**config.mk**
```make
export PLATFORM = asap7
export DESIGN_NAME = fma_read_buffer
export DESIGN_NICKNAME = d
export VERILOG_FILES = /design/src/rtl/fma_pkg.sv /design/src/rtl/fma_line_fifo.sv /design/src/rtl/fma_read_buffer.sv
export SDC_FILE = /design/constraint.sdc
export NUM_CORES = 1
export LEC_CHECK = 0
export BUFFER_PORTS_ARGS = -buffer_cell BUFx2_ASAP7_75t_R
export CAP_MARGIN = 20
export CORE_UTILIZATION = 60
export CORNER = WC
export CTS_BUF_LIST = BUFx8_ASAP7_75t_R
export DETAILED_ROUTE_END_ITERATION = 12
export PLACE_DENSITY = 0.83
export SKIP_LAST_GASP = 1
export SLEW_MARGIN = 15
export SYNTH_ARGS = -nofsm -noshare
export SYNTH_HDL_FRONTEND = slang
export SYNTH_HIERARCHICAL = 1
export SYNTH_MINIMUM_KEEP_SIZE = 0
export SYNTH_SLANG_ARGS = --single-unit
```
**constraint.sdc**
```tcl
# times in ps, capacitances in fF
create_clock -name clk_in -period 860 [get_ports clk_in]
set_input_delay 172 -clock clk_in [delete_from_list [all_inputs] [get_ports clk_in]]
set_output_delay 172 -clock clk_in [all_outputs]
set_load 2 [all_outputs]
```
**src/rtl/fma_pkg.sv**
```systemverilog
// Constants and types shared by the FMA line buffers: phrase count, phrase
// index type and the slot-index mapping used to pack/unpack memory lines.
package fma_pkg;

    localparam int unsigned PHRASE_COUNT = 3;
    localparam int unsigned PHRASE_BITS  = 2;

    typedef logic [PHRASE_BITS-1:0] phrase_t;

    localparam phrase_t FIRST_PHRASE = phrase_t'(0);
    localparam phrase_t LAST_PHRASE  = phrase_t'(PHRASE_COUNT - 1);

    // Slot of (phrase, fma) within a line; also the bit index in the line mask.
    function automatic int unsigned slot_index(input int unsigned phrase,
                                               input int unsigned fma,
                                               input int unsigned fma_count);
        return phrase * fma_count + fma;
    endfunction

endpackage

```
**src/rtl/fma_line_fifo.sv**
```systemverilog
// Two-entry synchronous FIFO holding {mask, line} entries; the head entry is
// exposed combinationally. Callers must not push when full or pop when empty.
module fma_line_fifo #(
    parameter int unsigned DATA_WIDTH = 8
) (
    input  logic                  clk,
    input  logic                  rst,
    input  logic                  push,
    input  logic [DATA_WIDTH-1:0] push_data,
    input  logic                  pop,
    output logic [DATA_WIDTH-1:0] head_data,
    output logic [1:0]            count
);

    logic [DATA_WIDTH-1:0] mem [2];
    logic                  rd_idx;
    logic                  wr_idx;

    always_ff @(posedge clk) begin
        if (push) begin
            mem[wr_idx] <= push_data;
        end
    end

    always_ff @(posedge clk) begin
        if (rst) begin
            rd_idx <= 1'b0;
            wr_idx <= 1'b0;
            count  <= '0;
        end else begin
            if (push) begin
                wr_idx <= ~wr_idx;
            end
            if (pop) begin
                rd_idx <= ~rd_idx;
            end
            case ({push, pop})
                2'b10:   count <= count + 2'd1;
                2'b01:   count <= count - 2'd1;
                default: count <= count;
            endcase
        end
    end

    assign head_data = mem[rd_idx];

endmodule

```
**src/rtl/fma_read_buffer.sv**
```systemverilog
// Unpacks queued memory lines into per-FMA phrases, skipping phrases whose
// slots are all masked, and presents them with a valid/ready handshake.
module fma_read_buffer
    import fma_pkg::*;
#(
    parameter int unsigned FMA_COUNT  = 2,
    parameter int unsigned WORD_WIDTH = 16,
    parameter int unsigned LINE_WIDTH = 96
) (
    input  logic                              clk_in,
    input  logic                              rst_in,
    input  logic [LINE_WIDTH-1:0]             line_in,
    input  logic [PHRASE_COUNT*FMA_COUNT-1:0] line_mask_in,
    input  logic                              line_valid_in,
    output logic                              line_ready_out,
    output logic [WORD_WIDTH*FMA_COUNT-1:0]   word_out,
    output logic [FMA_COUNT-1:0]              word_valid_out,
    output phrase_t                           phrase_out_num,
    input  logic                              word_ready_in
);

    localparam int unsigned MASK_WIDTH  = PHRASE_COUNT * FMA_COUNT;
    localparam int unsigned ENTRY_WIDTH = LINE_WIDTH + MASK_WIDTH;

    logic [ENTRY_WIDTH-1:0] head_entry;
    logic [LINE_WIDTH-1:0]  head_line;
    logic [MASK_WIDTH-1:0]  head_mask;
    logic [1:0]             count;
    logic                   push;
    logic                   pop;
    logic                   have_head;
    logic                   found;
    logic                   more;
    logic                   transfer;
    phrase_t                ptr;
    phrase_t                cur;

    assign line_ready_out = (count < 2'd2) && !rst_in;
    assign push           = line_valid_in && line_ready_out;

    fma_line_fifo #(
        .DATA_WIDTH(ENTRY_WIDTH)
    ) u_fifo (
        .clk      (clk_in),
        .rst      (rst_in),
        .push     (push),
        .push_data({line_mask_in, line_in}),
        .pop      (pop),
        .head_data(head_entry),
        .count    (count)
    );

    assign head_line = head_entry[LINE_WIDTH-1:0];
    assign head_mask = head_entry[ENTRY_WIDTH-1:LINE_WIDTH];
    assign have_head = (count != 2'd0);

    // cur is the first populated phrase at or above ptr; more flags any later one.
    always_comb begin
        found = 1'b0;
        more  = 1'b0;
        cur   = FIRST_PHRASE;
        for (int unsigned p = 0; p < PHRASE_COUNT; p++) begin
            if ((head_mask[p*FMA_COUNT +: FMA_COUNT] != '0) && (phrase_t'(p) >= ptr)) begin
                if (found) begin
                    more = 1'b1;
                end else begin
                    found = 1'b1;
                    cur   = phrase_t'(p);
                end
            end
        end
    end

    always_comb begin
        word_out       = '0;
        word_valid_out = '0;
        phrase_out_num = FIRST_PHRASE;
        if (have_head && found) begin
            phrase_out_num = cur;
            for (int unsigned f = 0; f < FMA_COUNT; f++) begin
                if (head_mask[slot_index(int'(cur), f, FMA_COUNT)]) begin
                    word_valid_out[f]                  = 1'b1;
                    word_out[f*WORD_WIDTH +: WORD_WIDTH] =
                        head_line[slot_index(int'(cur), f, FMA_COUNT)*WORD_WIDTH +: WORD_WIDTH];
                end
            end
        end
    end

    // A head with nothing left to present is dropped without an output cycle.
    assign transfer = have_head && found && word_ready_in;
    assign pop      = have_head && (!found || (word_ready_in && !more));

    always_ff @(posedge clk_in) begin
        if (rst_in) begin
            ptr <= FIRST_PHRASE;
        end else if (pop) begin
            ptr <= FIRST_PHRASE;
        end else if (transfer) begin
            ptr <= (cur == LAST_PHRASE) ? FIRST_PHRASE : cur + phrase_t'(1);
        end
    end

endmodule

```
## Yosys cells after proc, flatten, opt, wreduce, memory -nomap -nowiden

Memory sizes are Yosys's and may differ from the RTL's. A register that Yosys moved wholly into a read port is not among the register bits.
Cells that the tools add are included.

- Add/sub/neg operators: 4
- Magnitude comparators: 6
- Equality and inequality tests: 3
- Shift-type cells: 2
- Multiplexer cells: 28
- Bitwise logic cells: 2
- Reduce and logical (&&, ||, !) cells: 19

Operators with widths:

| operator | count |
|---|---|
| variable part select 96 x 8 -> 16 bit | 1 |
| variable part select 96 x 9 -> 16 bit | 1 |
| < comparator 32 x 4 -> 1 bit (second input constant) | 1 |
| 2-to-1 mux 16 bit | 2 |
| 2-to-1 mux 32 bit | 1 |
| 2-to-1 mux 1 bit | 17 |
| 2-to-1 mux 2 bit | 5 |
| nonzero test 2 bit | 5 |
| logical AND 1 bit | 9 |
| adder 2 x 1 -> 2 bit (second input constant) | 2 |
| adder 3 x 1 -> 4 bit (second input constant) | 1 |
| equality test 2 bit (second input constant) | 2 |
| greater-or-equal comparator 1 x 2 -> 1 bit (first input constant) | 2 |
| < comparator 3 x 4 -> 1 bit (second input constant) | 1 |
| case mux 2 bit (2 select lines) | 1 |
| binary-select mux 1 bit (select 3 bit) | 1 |
| logical NOT 1 bit | 3 |
| binary-select mux 1 bit (select 2 bit) | 1 |
| equality test 2 x 1 -> 1 bit (second input constant) | 1 |
| greater-or-equal comparator 2 bit (first input constant) | 1 |
| < comparator 2 bit (second input constant) | 1 |
| inverter 1 bit | 2 |
| OR reduction 2 bit | 1 |
| subtractor 2 x 1 -> 2 bit (second input constant) | 1 |
| logical OR 1 bit | 1 |

- Register bits after elaboration: 6
- Bits in writable memories: 204
- Bits of input ports: 106
- Output and inout bits: 37
- Logic and storage cells: 69
- Memories: 1

Memory list:

| name | words | bits a word | rd ports | clocked after Yosys merged registers in | wr ports | line | RTL |
|---|---|---|---|---|---|---|---|
| u_fifo.mem | 2 | 102 | 1 | 1 | 1 | fma_line_fifo.sv:15 | `logic [DATA_WIDTH-1:0] mem [2];` |

## Logic depth before layout (Yosys ltp)

Gate-level depths: netlist (run 1).

- Depth after elaboration: 13
- Gate-level depth with buffers: 13
- Gate-level depth less buffers: 10

## Hierarchy

The synthesis (run 1) kept the hierarchy.

By module, submodules not included:

| module | times used | cells an instance | area an instance (µm²) | seq. area each (µm²) |
|---|---|---|---|---|
| fma_line_fifo | 1 | 1011 | 129.091 | 60.944 |
| fma_read_buffer | 1 | 175 | 22.905 | 0.583 |

## Worst setup path before layout (run 1)

No wires, ideal clock.

- Kind: reg-to-output
- From: reg with a tool-made name
- To: out word_out[0]
- Data arrival time: 545.6 ps
- Required time: 688.0 ps
- Slack: 142.4 ps
- Stages on the path, launching flop included: 11
- Buffers on the path: 5
- Cell sequence: DFFHQNx1 -> BUFx2 -> BUFx2 -> BUFx2 -> OA21x2 -> OA211x2 -> NOR2x1 -> AND4x1 -> BUFx3 -> BUFx4f -> OA221x2

RTL lines:

| element | line | RTL |
|---|---|---|
| end: declaration | fma_read_buffer.sv:16 | `output logic [WORD_WIDTH*FMA_COUNT-1:0] word_out,` |

==> flow_metrics.tcl, run 1 <==
set metrics [dict create \
    hold_viol_final 0 \
    ant_nets 0 \
    drc 0 \
    drv_slew 0 \
    area_delta_synth_final_pct 9.06 \
    cp-start-kind "register" \
    cts-root-buf "BUFx8" \
    min_path_type "input port to register" \
    status "finished, final reports clean" \
    grt_pass1_vias 9058 \
    synth_nets 1292 \
    vdd_drop_max_mv 3.30 \
    clock_path_buffers 3 \
    max_stage_delay_ps 129 \
    cpMaxStageDelayCell "DFFHQNx3" \
    io_buffers 142 \
    die_h_um 17.9 \
    grt_max_degree 127 \
    fin_area_um2 166 \
    power.density_mw_per_mm2 8300 \
    grt.overflow.total 0 \
    avgViaCountPerCell 7.22 \
    ys_warn_count 33 \
    synth_top_cell_by_area "DFFHQNx1" \
    synthTopCellsByCount "DFFHQNx1 (211), AO21x1 (208), NOR2x1 (208)" \
    routabilityCongestion 0.602 \
    avgSynthCellArea_um2 0.128 \
    synthArstFlopShare_pct 0 \
    cts_buffers 26 \
    io_pins 143 \
    wl_m4_um 309 \
    h-tree-depth 1 \
    via_count 10200 \
    die_w_um 17.9 \
    dpl_cell_area_um2 158 \
    finalWirelength_um 3120 \
    finClkSkew_ps 6.51 \
    grt_setup_unrepaired "false" \
    crit_type "register to primary output" \
    start_util_pct 61.1 \
    wl_m2_um 1230 \
    fill_cells 1239 \
    finalSetupTns_ps 0 \
    cts_tree "built" \
    antenna_cells 0 \
    worstSkewPairLatency_ps 115 \
    m3WireLength_um 1470 \
    nets 1393 \
    drive_gt1_share_pct 28.3 \
    worstPathRequired_ps 688 \
    ys_ff_latch 211 \
    yosysUniqueCellTypes 29 \
    yosysSeqAreaShare_pct 40.5 \
    drt_first_iter_violations 419 \
    fp-row-count 58 \
    grt_pass1_wl_um 4700 \
    wire_per_inst_um 2.20 \
    critPathMaxFanout 28 \
    fmax_mhz 1190 \
    syn_inst 1186 \
    place_hpwl_um 2270 \
    path_clk_slew_ps 22 \
    setup_viol 0 \
    core-area_um2 249 \
    post-route-period-util_pct 97.5 \
    power.leakage_nw 1890 \
    worstMarginPinSlew_ps 241 \
    arrival_ps 667 \
    finish.utilization_pct 66.7 \
    synth_most_common_cell "DFFHQNx1" \
    synth_top_area_share_pct 40.5 \
    drv_cap 0 \
    ys.flop_type "DFFHQNx1" \
    clkSinkCount 211 \
    path_cells "BUFx3 -> OA21x2 -> OA21x2 -> BUFx3 -> AND3x1 -> AO221x1 -> OA221x2 -> BUFx2" \
    synth_area_um2 152 \
    slew_headroom_pct 24.5 \
    finalCriticalPeriod_ps 839 \
    yosys-top-cells-area "DFFHQNx1 (40%), AO21x1 (12%), NOR2x1 (12%)" \
    grt_util_all_layers_pct 11.3 \
    endpoint_kind "primary output" \
    power.total_mw 1.38 \
    dieArea_um2 321 \
    drt-pass1-iter-count 5 \
]
## final timing paths
| kind | start | to | slack, ps | cells past startpoint |
|---|---|---|---|---|
| setup / recovery | register | word_out[2] | 21 | 8 |
| hold / removal | line_in[86] | u_fifo/mem[0][86] | 90 | 2 |
| hold reg to reg | u_fifo/mem[1][61] | u_fifo/mem[1][61] | 107 | 2 |
| setup reg to reg | register | u_fifo/count[0] | 217 | 10 |
## flip-flops by register name (all words and copies together) (netlist names), named ones only
register       cells
ptr                2
u_fifo/count       2
u_fifo/wr_idx      1
u_fifo/mem       204
u_fifo/rd_idx      1
## cells by family (layout without fill, tap and decap cells)
group | after synthesis | in the layout | synth area share [%]
AO/OA/AOI/OAI | 392 | 392 | 28.3
XOR/XNOR | 3 | 3 | 0.317
buffers and inverters | 211 | 327 | 9.57
flip-flops | 211 | 211 | 40.5
AND/OR/NAND/NOR | 369 | 369 | 21.4
## cell type report
cell class	instances	area (um2)	area share (%)
inverters	112	4.91	2.96
well taps	116	3.38	2.04
clock buffers	30	5.25	3.17
multi-input cells	764	76.0	45.9
flip-flops and latches	211	61.6	37.1
repair buffers	172	14.1	8.48
clock inverters	13	0.569	0.343
## stage by stage
stage | hold slack, ps | instances | worst slack (ps)
5_1_grt | 84.7 | 1418 | 7.33
6_report | 90.2 | 1418 | 21.4
3_5_place_dp | 106 | 1369 | 90.9
2_1_floorplan | 102 | 1186 | 142
3_3_place_gp | 106 | 1369 | 96.1
4_1_cts | 87.6 | 1411 | 4.32
## worst max-delay path, delay by kind of cell (launching register included)
kind	cells	cell delay, ps
compound gates	4	214
buf+inv	3	158
flops	1	129
simple gates	1	43
## routing by layer
layer	part of all wire, %	vias to the layer above	track usage, %
M6	0	0	0
M4	9.9	126	3.14
M1	-	4137	-
M3	47	617	22.2
M5	3.7	0	2.47
M2	39	5364	27.4
M7	0	-	0
## what timing repair did
item | 4_1_cts | 5_1_grt
endpoints found under the setup margin | 34 | 34
pin swaps | 0 | 1
gates resized for setup | 3 | 9
hold buffers | 0 | 0
setup buffers | 0 | 5
## report_power, final
part | internal, mW | switching (mW)
clock network | 0.0941 | 0.0756
logic | 0.360 | 0.339
registers | 0.424 | 0.0818
## layout by cell type (no fill, tap or decap), drive strengths merged, types with 32 or more instances in the layout
cell type / n
DFFHQN: 211
NOR2: 209
AO21: 208
BUF: 202
INV: 125
OA21: 108
NAND2: 107
AND3: 36
AO221: 32
OA221: 32
(Power assumes the default switching activity.)
==> run 2, diff against run 1 <==
- ABC_AREA: unset -> 1
- GPL_ROUTABILITY_DRIVEN: unset -> 0
==> run 2 against run 1 <==
  * The run now ends with negative setup slack unresolved
  * Clock power grew 5%
  * Critical path depth grew 2
  * Area after synthesis grew 2.9%
  * Sequential cell count is the same
  * Die area grew 2.6%
==> flow_metrics.tcl, run 2 <==
set metrics [dict create \
    status "finished with violations" \
    violations "negative setup slack" \
    yosysSeqAreaShare_pct 39.3 \
    h-tree-depth 1 \
    worst_slack_ps -3.63 \
    antenna_cells 0 \
    vdd_drop_max_mv 3.76 \
    place_hpwl_um 2430 \
    hold_viol_final 0 \
    synthTopCellsByCount "DFFHQNx1 (211), AO21x1 (205), INVx1 (148)" \
    hold_path.startpoint "rst_in" \
    r2r_setup_slack_ps 209 \
    finalCriticalPeriod_ps 864 \
    ys_warn_count 33 \
    path_clk_slew_ps 22 \
    clock_path_buffers 3 \
    holdWs_ps 80.8 \
    most-common-layout-cells "DFFHQNx1 (209), AO21x1 (205), BUFx2 (159), INVx1 (156), NOR2x1 (127)" \
    worstMarginPinSlew_ps 247 \
    crit_type "register to primary output" \
    io_pins 143 \
    via_count 11300 \
    power.leakage_nw 2030 \
    nets 1504 \
    r2r_end "u_fifo/count[1]" \
    syn_inst 1293 \
    drive_gt1_share_pct 25.1 \
    fin_area_um2 171 \
    cts_tree "built" \
    yosysUniqueCellTypes 23 \
    power.total_mw 1.47 \
    ys.flop_type "DFFHQNx1" \
    io_buffers 142 \
    synth_most_common_cell "DFFHQNx1" \
    drt_first_iter_violations 282 \
    dpl_cell_area_um2 164 \
    dieArea_um2 329 \
    slew_headroom_pct 22.8 \
    max_stage_delay_ps 98 \
    grt_pass1_vias 10000 \
    setup_viol 7 \
    final_common_cell "DFFHQNx1" \
    drv_slew 0 \
    start_util_pct 61.0 \
    synth_nets 1399 \
    grt_max_degree 81 \
    power.density_mw_per_mm2 8550 \
    drt-pass1-iter-count 4 \
    synth_area_um2 156 \
    avgViaCountPerCell 7.37 \
    worstPathRequired_ps 688 \
    avgSynthCellArea_um2 0.121 \
    clkSinkCount 211 \
    core-area_um2 256 \
    reg2reg_depth 14 \
    worstSkewPairLatency_ps 115 \
    cpMaxStageDelayCell "DFFHQNx3" \
    path_cells "BUFx3 -> BUFx6f -> BUFx12f -> NOR2x1 -> AO21x1 -> OAI21x1 -> OAI21x1 -> OAI21x1 -> NOR2x2 -> BUFx2" \
    largest_register_ffs 204 \
    wire_per_inst_um 2.28 \
    fmax_mhz 1160 \
    critPathMaxFanout 72 \
    ys_ff_latch 211 \
    top_register "u_fifo/mem" \
    finalWirelength_um 3500 \
    cts-root-buf "BUFx8" \
    cts_buffers 26 \
    ant_nets 0 \
    endpoint_kind "primary output" \
    routed.top_layer "M5" \
    synth_top_area_share_pct 39.3 \
    largestRegisters "u_fifo/mem x204, ptr x2, u_fifo/count x2" \
    min_path_type "input port to register" \
    finClkSkew_ps 5.79 \
    synth_top_cell_by_area "DFFHQNx1" \
    grt.overflow.total 0 \
    post-route-period-util_pct 100 \
    wl_m2_um 1280 \
    grt_util_all_layers_pct 12.5 \
    area_delta_synth_final_pct 9.60 \
    arrival_ps 692 \
    worst_hold_path.endpoint "u_fifo/count[0]" \
    finalSetupTns_ps -10.7 \
    drv_cap 0 \
    yosys-top-cells-area "DFFHQNx1 (39%), AO21x1 (11%), OAI21x1 (8.1%)" \
    cp-start-kind "register" \
    fp-row-count 59 \
    synthArstFlopShare_pct 0 \
    die_w_um 18.1 \
    crit_top_cell "OAI21x1" \
    hold_path_depth 2 \
    drc 0 \
    wl_m4_um 347 \
    m3WireLength_um 1720 \
    grt_pass1_wl_um 5290 \
    die_h_um 18.1 \
]
==> run 2: layout make-up <==
class	instances	area [um2]
Clock inverter	17	0.904
Tap cell	118	3.44
Fill cell	1334	84.9
Timing Repair Buffer	180	14.5
Sequential cell	211	61.6
Clock buffer	30	5.25
Multi-Input combinational cell	827	79.1
Inverter	152	6.72
==> run 2: how the worst max path moves through the flow <==
stage	endpoint	startpoint	cells after the start	slack (ps)
3_3_place_gp	word_out[12]	register	9	60
4_1_cts	word_out[28]	register	12	15
2_1_floorplan	word_out[0]	register	13	103
6_report	word_out[9]	register	10	-4
5_1_grt	word_out[23]	register	12	-3
3_5_place_dp	word_out[12]	register	9	54
==> run 2: stage by stage <==
step | std cells | setup WS (ps) | utilization (%)
4_1_cts | 1530 | 14.9 | 66.6
6_report | 1535 | -3.63 | 66.9
5_1_grt | 1535 | -3.19 | 66.9
3_5_place_dp | 1475 | 54.3 | 63.8
2_1_floorplan | 1293 | 103 | -
3_3_place_gp | 1475 | 60.3 | 63.8
==> run 2: logic make-up (layout without fill, tap and decap cells) <==
kind of cell,count (synthesis),in the layout,synth area share (%)
AOI/OAI and AO/OA,425,425,26.9
and+or+nand+nor,400,400,23.3
buffers and inverters,255,379,10.2
DFF,211,211,39.3
xor gates and xnor gates,2,2,0.205
==> run 2: power by group <==
group          switching (mW)  total (mW)  leakage, nW  internal, mW
logic                   0.457       0.800         1260         0.342
registers              0.0651       0.488          661         0.423
clock network          0.0818       0.178          109        0.0957
total                   0.604        1.47         2030         0.860
==> run 2: metal layers <==
| layer | vias to the layer above | global-route usage [%] |
|---|---|---|
| M1 | 4417 | - |
| M2 | 6034 | 29.7 |
| M3 | 733 | 25.4 |
| M4 | 126 | 2.90 |
| M5 | 0 | 3.15 |
| M6 | 0 | 0 |
| M7 | - | 0 |
==> run 2: worst max-delay path, delay by kind of cell, from the launching register on <==
kind,cells,cell delay [ps]
AOI/OAI and AO/OA,4,112
DFF,1,98
and+or+nand+nor,2,60
buffers and inverters,4,214
==> run 2: what timing repair did <==
item                       CTS  global route
gates resized for setup     11             9
setup buffers                8             4
setup endpoints to repair   33            31
pin swaps                    2             3
hold buffers                 0             0
gates cloned                 0             1
==> run 3, diff against run 2 <==
- SYNTH_HIERARCHICAL: 1 -> unset
- SYNTH_MINIMUM_KEEP_SIZE: 0 -> unset
==> run 3 against run 2 <==
  * The flow still finishes with violations (negative setup slack)
  * Largest cell class unchanged
  * Final cell count is 0.46% lower
  * Power is 42% lower
  * Final area is 2.7% higher
  * Setup slack worse by 13 ps
==> flow_metrics.tcl, run 3 <==
set metrics [dict create \
    status "finished with violations" \
    violations "negative setup slack" \
    yosys-top-cells-area "DFFHQNx1 (40%), AO21x1 (10%), NAND2x1 (10%)" \
    cp-start-kind "register" \
    power.density_mw_per_mm2 4830 \
    synth_most_common_cell "DFFHQNx1" \
    yosysUniqueCellTypes 27 \
    final_common_cell "DFFHQNx1" \
    wl_m4_um 392 \
    fp-row-count 58 \
    path_cells "BUFx6f -> BUFx6f -> NAND2x1 -> NAND2x1 -> OAI21x1 -> NAND2x1 -> NOR2x1 -> AOI211x1 -> OAI21x1 -> INVx2 -> AND2x2 -> BUFx6f" \
    grt.overflow.total 0 \
    grt_max_degree 94 \
    top_register "u_fifo.mem" \
    clkSinkCount 211 \
    drc 0 \
    via_count 10900 \
    nets 1499 \
    wl_m2_um 1280 \
    cts_buffers 25 \
    m3WireLength_um 1460 \
    ys_warn_count 1 \
    synthArstFlopShare_pct 0 \
    grt_util_all_layers_pct 11.3 \
    drt-pass1-iter-count 4 \
    finalWirelength_um 3220 \
    largest_register_ffs 204 \
    grt_pass1_vias 9582 \
    core-area_um2 249 \
    crit_buf_inv 4 \
    synth_top_area_share_pct 40.3 \
    antenna_cells 0 \
    start_util_pct 61.4 \
    dieArea_um2 322 \
    critPathMaxFanout 18 \
    syn_inst 1240 \
    place_inst 1435 \
    wire_per_inst_um 2.11 \
    endpoint_kind "primary output" \
    cts-root-buf "BUFx8" \
    post-route-period-util_pct 102 \
    finalCriticalPeriod_ps 877 \
    crit_type "register to primary output" \
    ant_nets 0 \
    hold_viol_final 0 \
    io_pins 143 \
    ys.flop_type "DFFHQNx1" \
    largestRegisters "u_fifo.mem x204, ptr x2, u_fifo.count x2" \
    drive_gt1_share_pct 32.3 \
    grt_pass1_wl_um 4800 \
    avgViaCountPerCell 7.16 \
    place_hpwl_um 2190 \
    setup_viol 18 \
    most-common-layout-cells "DFFHQNx1 (209), AO21x1 (174), NAND2x1 (167), BUFx2 (149), NOR2x1 (147)" \
    ys_ff_latch 211 \
    io_buffers 142 \
    vdd_drop_max_mv 2.20 \
    worst_slack_ps -16.5 \
    routed.top_layer "M5" \
    h-tree-depth 1 \
    synthTopCellsByCount "DFFHQNx1 (211), AO21x1 (174), NAND2x1 (174)" \
    die_w_um 17.9 \
    cpMaxStageDelayCell "DFFHQNx3" \
    cp_top_family "buffers and inverters" \
    fin_area_um2 176 \
    yosysSeqAreaShare_pct 40.3 \
    clock_path_buffers 3 \
    fmax_mhz 1140 \
    arrival_ps 705 \
    synth_area_um2 153 \
    grt_setup_unrepaired "true" \
    max_stage_delay_ps 138 \
    synth_nets 1346 \
    min_path_type "input port to register" \
    cts_tree "built" \
    worstPathRequired_ps 688 \
    worstMarginPinSlew_ps 259 \
    slew_headroom_pct 19.0 \
    die_h_um 17.9 \
    path_clk_slew_ps 24 \
    ctsHoldBuffers 0 \
    area_delta_synth_final_pct 15.3 \
    synth_top_cell_by_area "DFFHQNx1" \
    avgSynthCellArea_um2 0.123 \
    instances_no_fill 1528 \
    drv_cap 0 \
    dpl_cell_area_um2 162 \
    finClkSkew_ps 9.41 \
    worstSkewPairLatency_ps 119 \
    drv_slew 0 \
    drt_first_iter_violations 265 \
    power.leakage_nw 2240 \
]
==> run 3: final timing paths <==
path | cells past startpoint | slack [ps] | end | startpoint
worst max-delay path | 12 | -17 | word_out[13] | register
worst min-delay path | 2 | 74 | u_fifo.count[1] | rst_in
worst min register to register | 1 | 78 | u_fifo.mem[1][70] | u_fifo.mem[1][70]
worst max register to register | 6 | 285 | u_fifo.mem[1][32] | u_fifo.count[1]
==> run 3: logic make-up (layout without fill, tap and decap cells) <==
family / count (synthesis) / after routing / synth area share, %
xor gates and xnor gates: 1 / 1 / 0.105
buffers and inverters: 200 / 372 / 7.95
and+or+nand+nor: 440 / 440 / 25.8
DFF: 211 / 211 / 40.3
AOI/OAI and AO/OA: 388 / 388 / 25.8
==> run 3: final cells by class <==
type / instances / area (um2)
fill: 1232 / 72.6
timing repair inverter: 1 / 0.0583
timing repair buffer: 213 / 20.1
clock buffer: 28 / 4.90
tap: 116 / 3.38
multi-input combinational: 829 / 80.1
sequential: 211 / 61.6
clock inverter: 18 / 0.904
inverter: 112 / 5.06
==> run 3: per-layer routing <==
metal  vias to the layer above  global-route usage (%)
M2                        5780                    29.8
M1                        4317                       -
M7                           -                       0
M3                         748                    20.6
M4                          94                    2.68
M5                           0                    2.68
M6                           0                       0
==> run 3: metrics by stage <==
step	power [mW]	TNS (ps)	setup WS [ps]	util, %	hold slack (ps)
2_1_floorplan	0.614	0	187	-	75.6
3_3_place_gp	0.650	0	67.8	65.1	77.6
3_5_place_dp	0.653	0	55.7	65.1	78.3
4_1_cts	0.824	0	0.281	68.2	72.1
5_1_grt	0.875	-582	-31.1	70.8	69.8
6_report	0.851	-191	-16.5	70.8	74.3
==> run 3: report_power, final <==
group | switching [mW] | leakage, nW | internal [mW]
Clock | 0.0792 | 102 | 0.0896
Combinational | 0.146 | 1470 | 0.164
Sequential | 0.0383 | 669 | 0.331
Total | 0.263 | 2240 | 0.585
==> run 3: worst reg2reg max path, stage by stage (launching register included) <==
cell      delay (ps)
DFFHQNx1         107
AND3x1            86
INVx1             55
OR2x2             97
BUFx5            111
NAND2x1           58
OA21x2            38
==> run 3: repair_timing <==
item | CTS | global route
setup buffers | 15 | 23
cloned | 2 | 3
pin swaps | 6 | 35
gates resized for setup | 22 | 94
endpoints found under the setup margin | 34 | 34
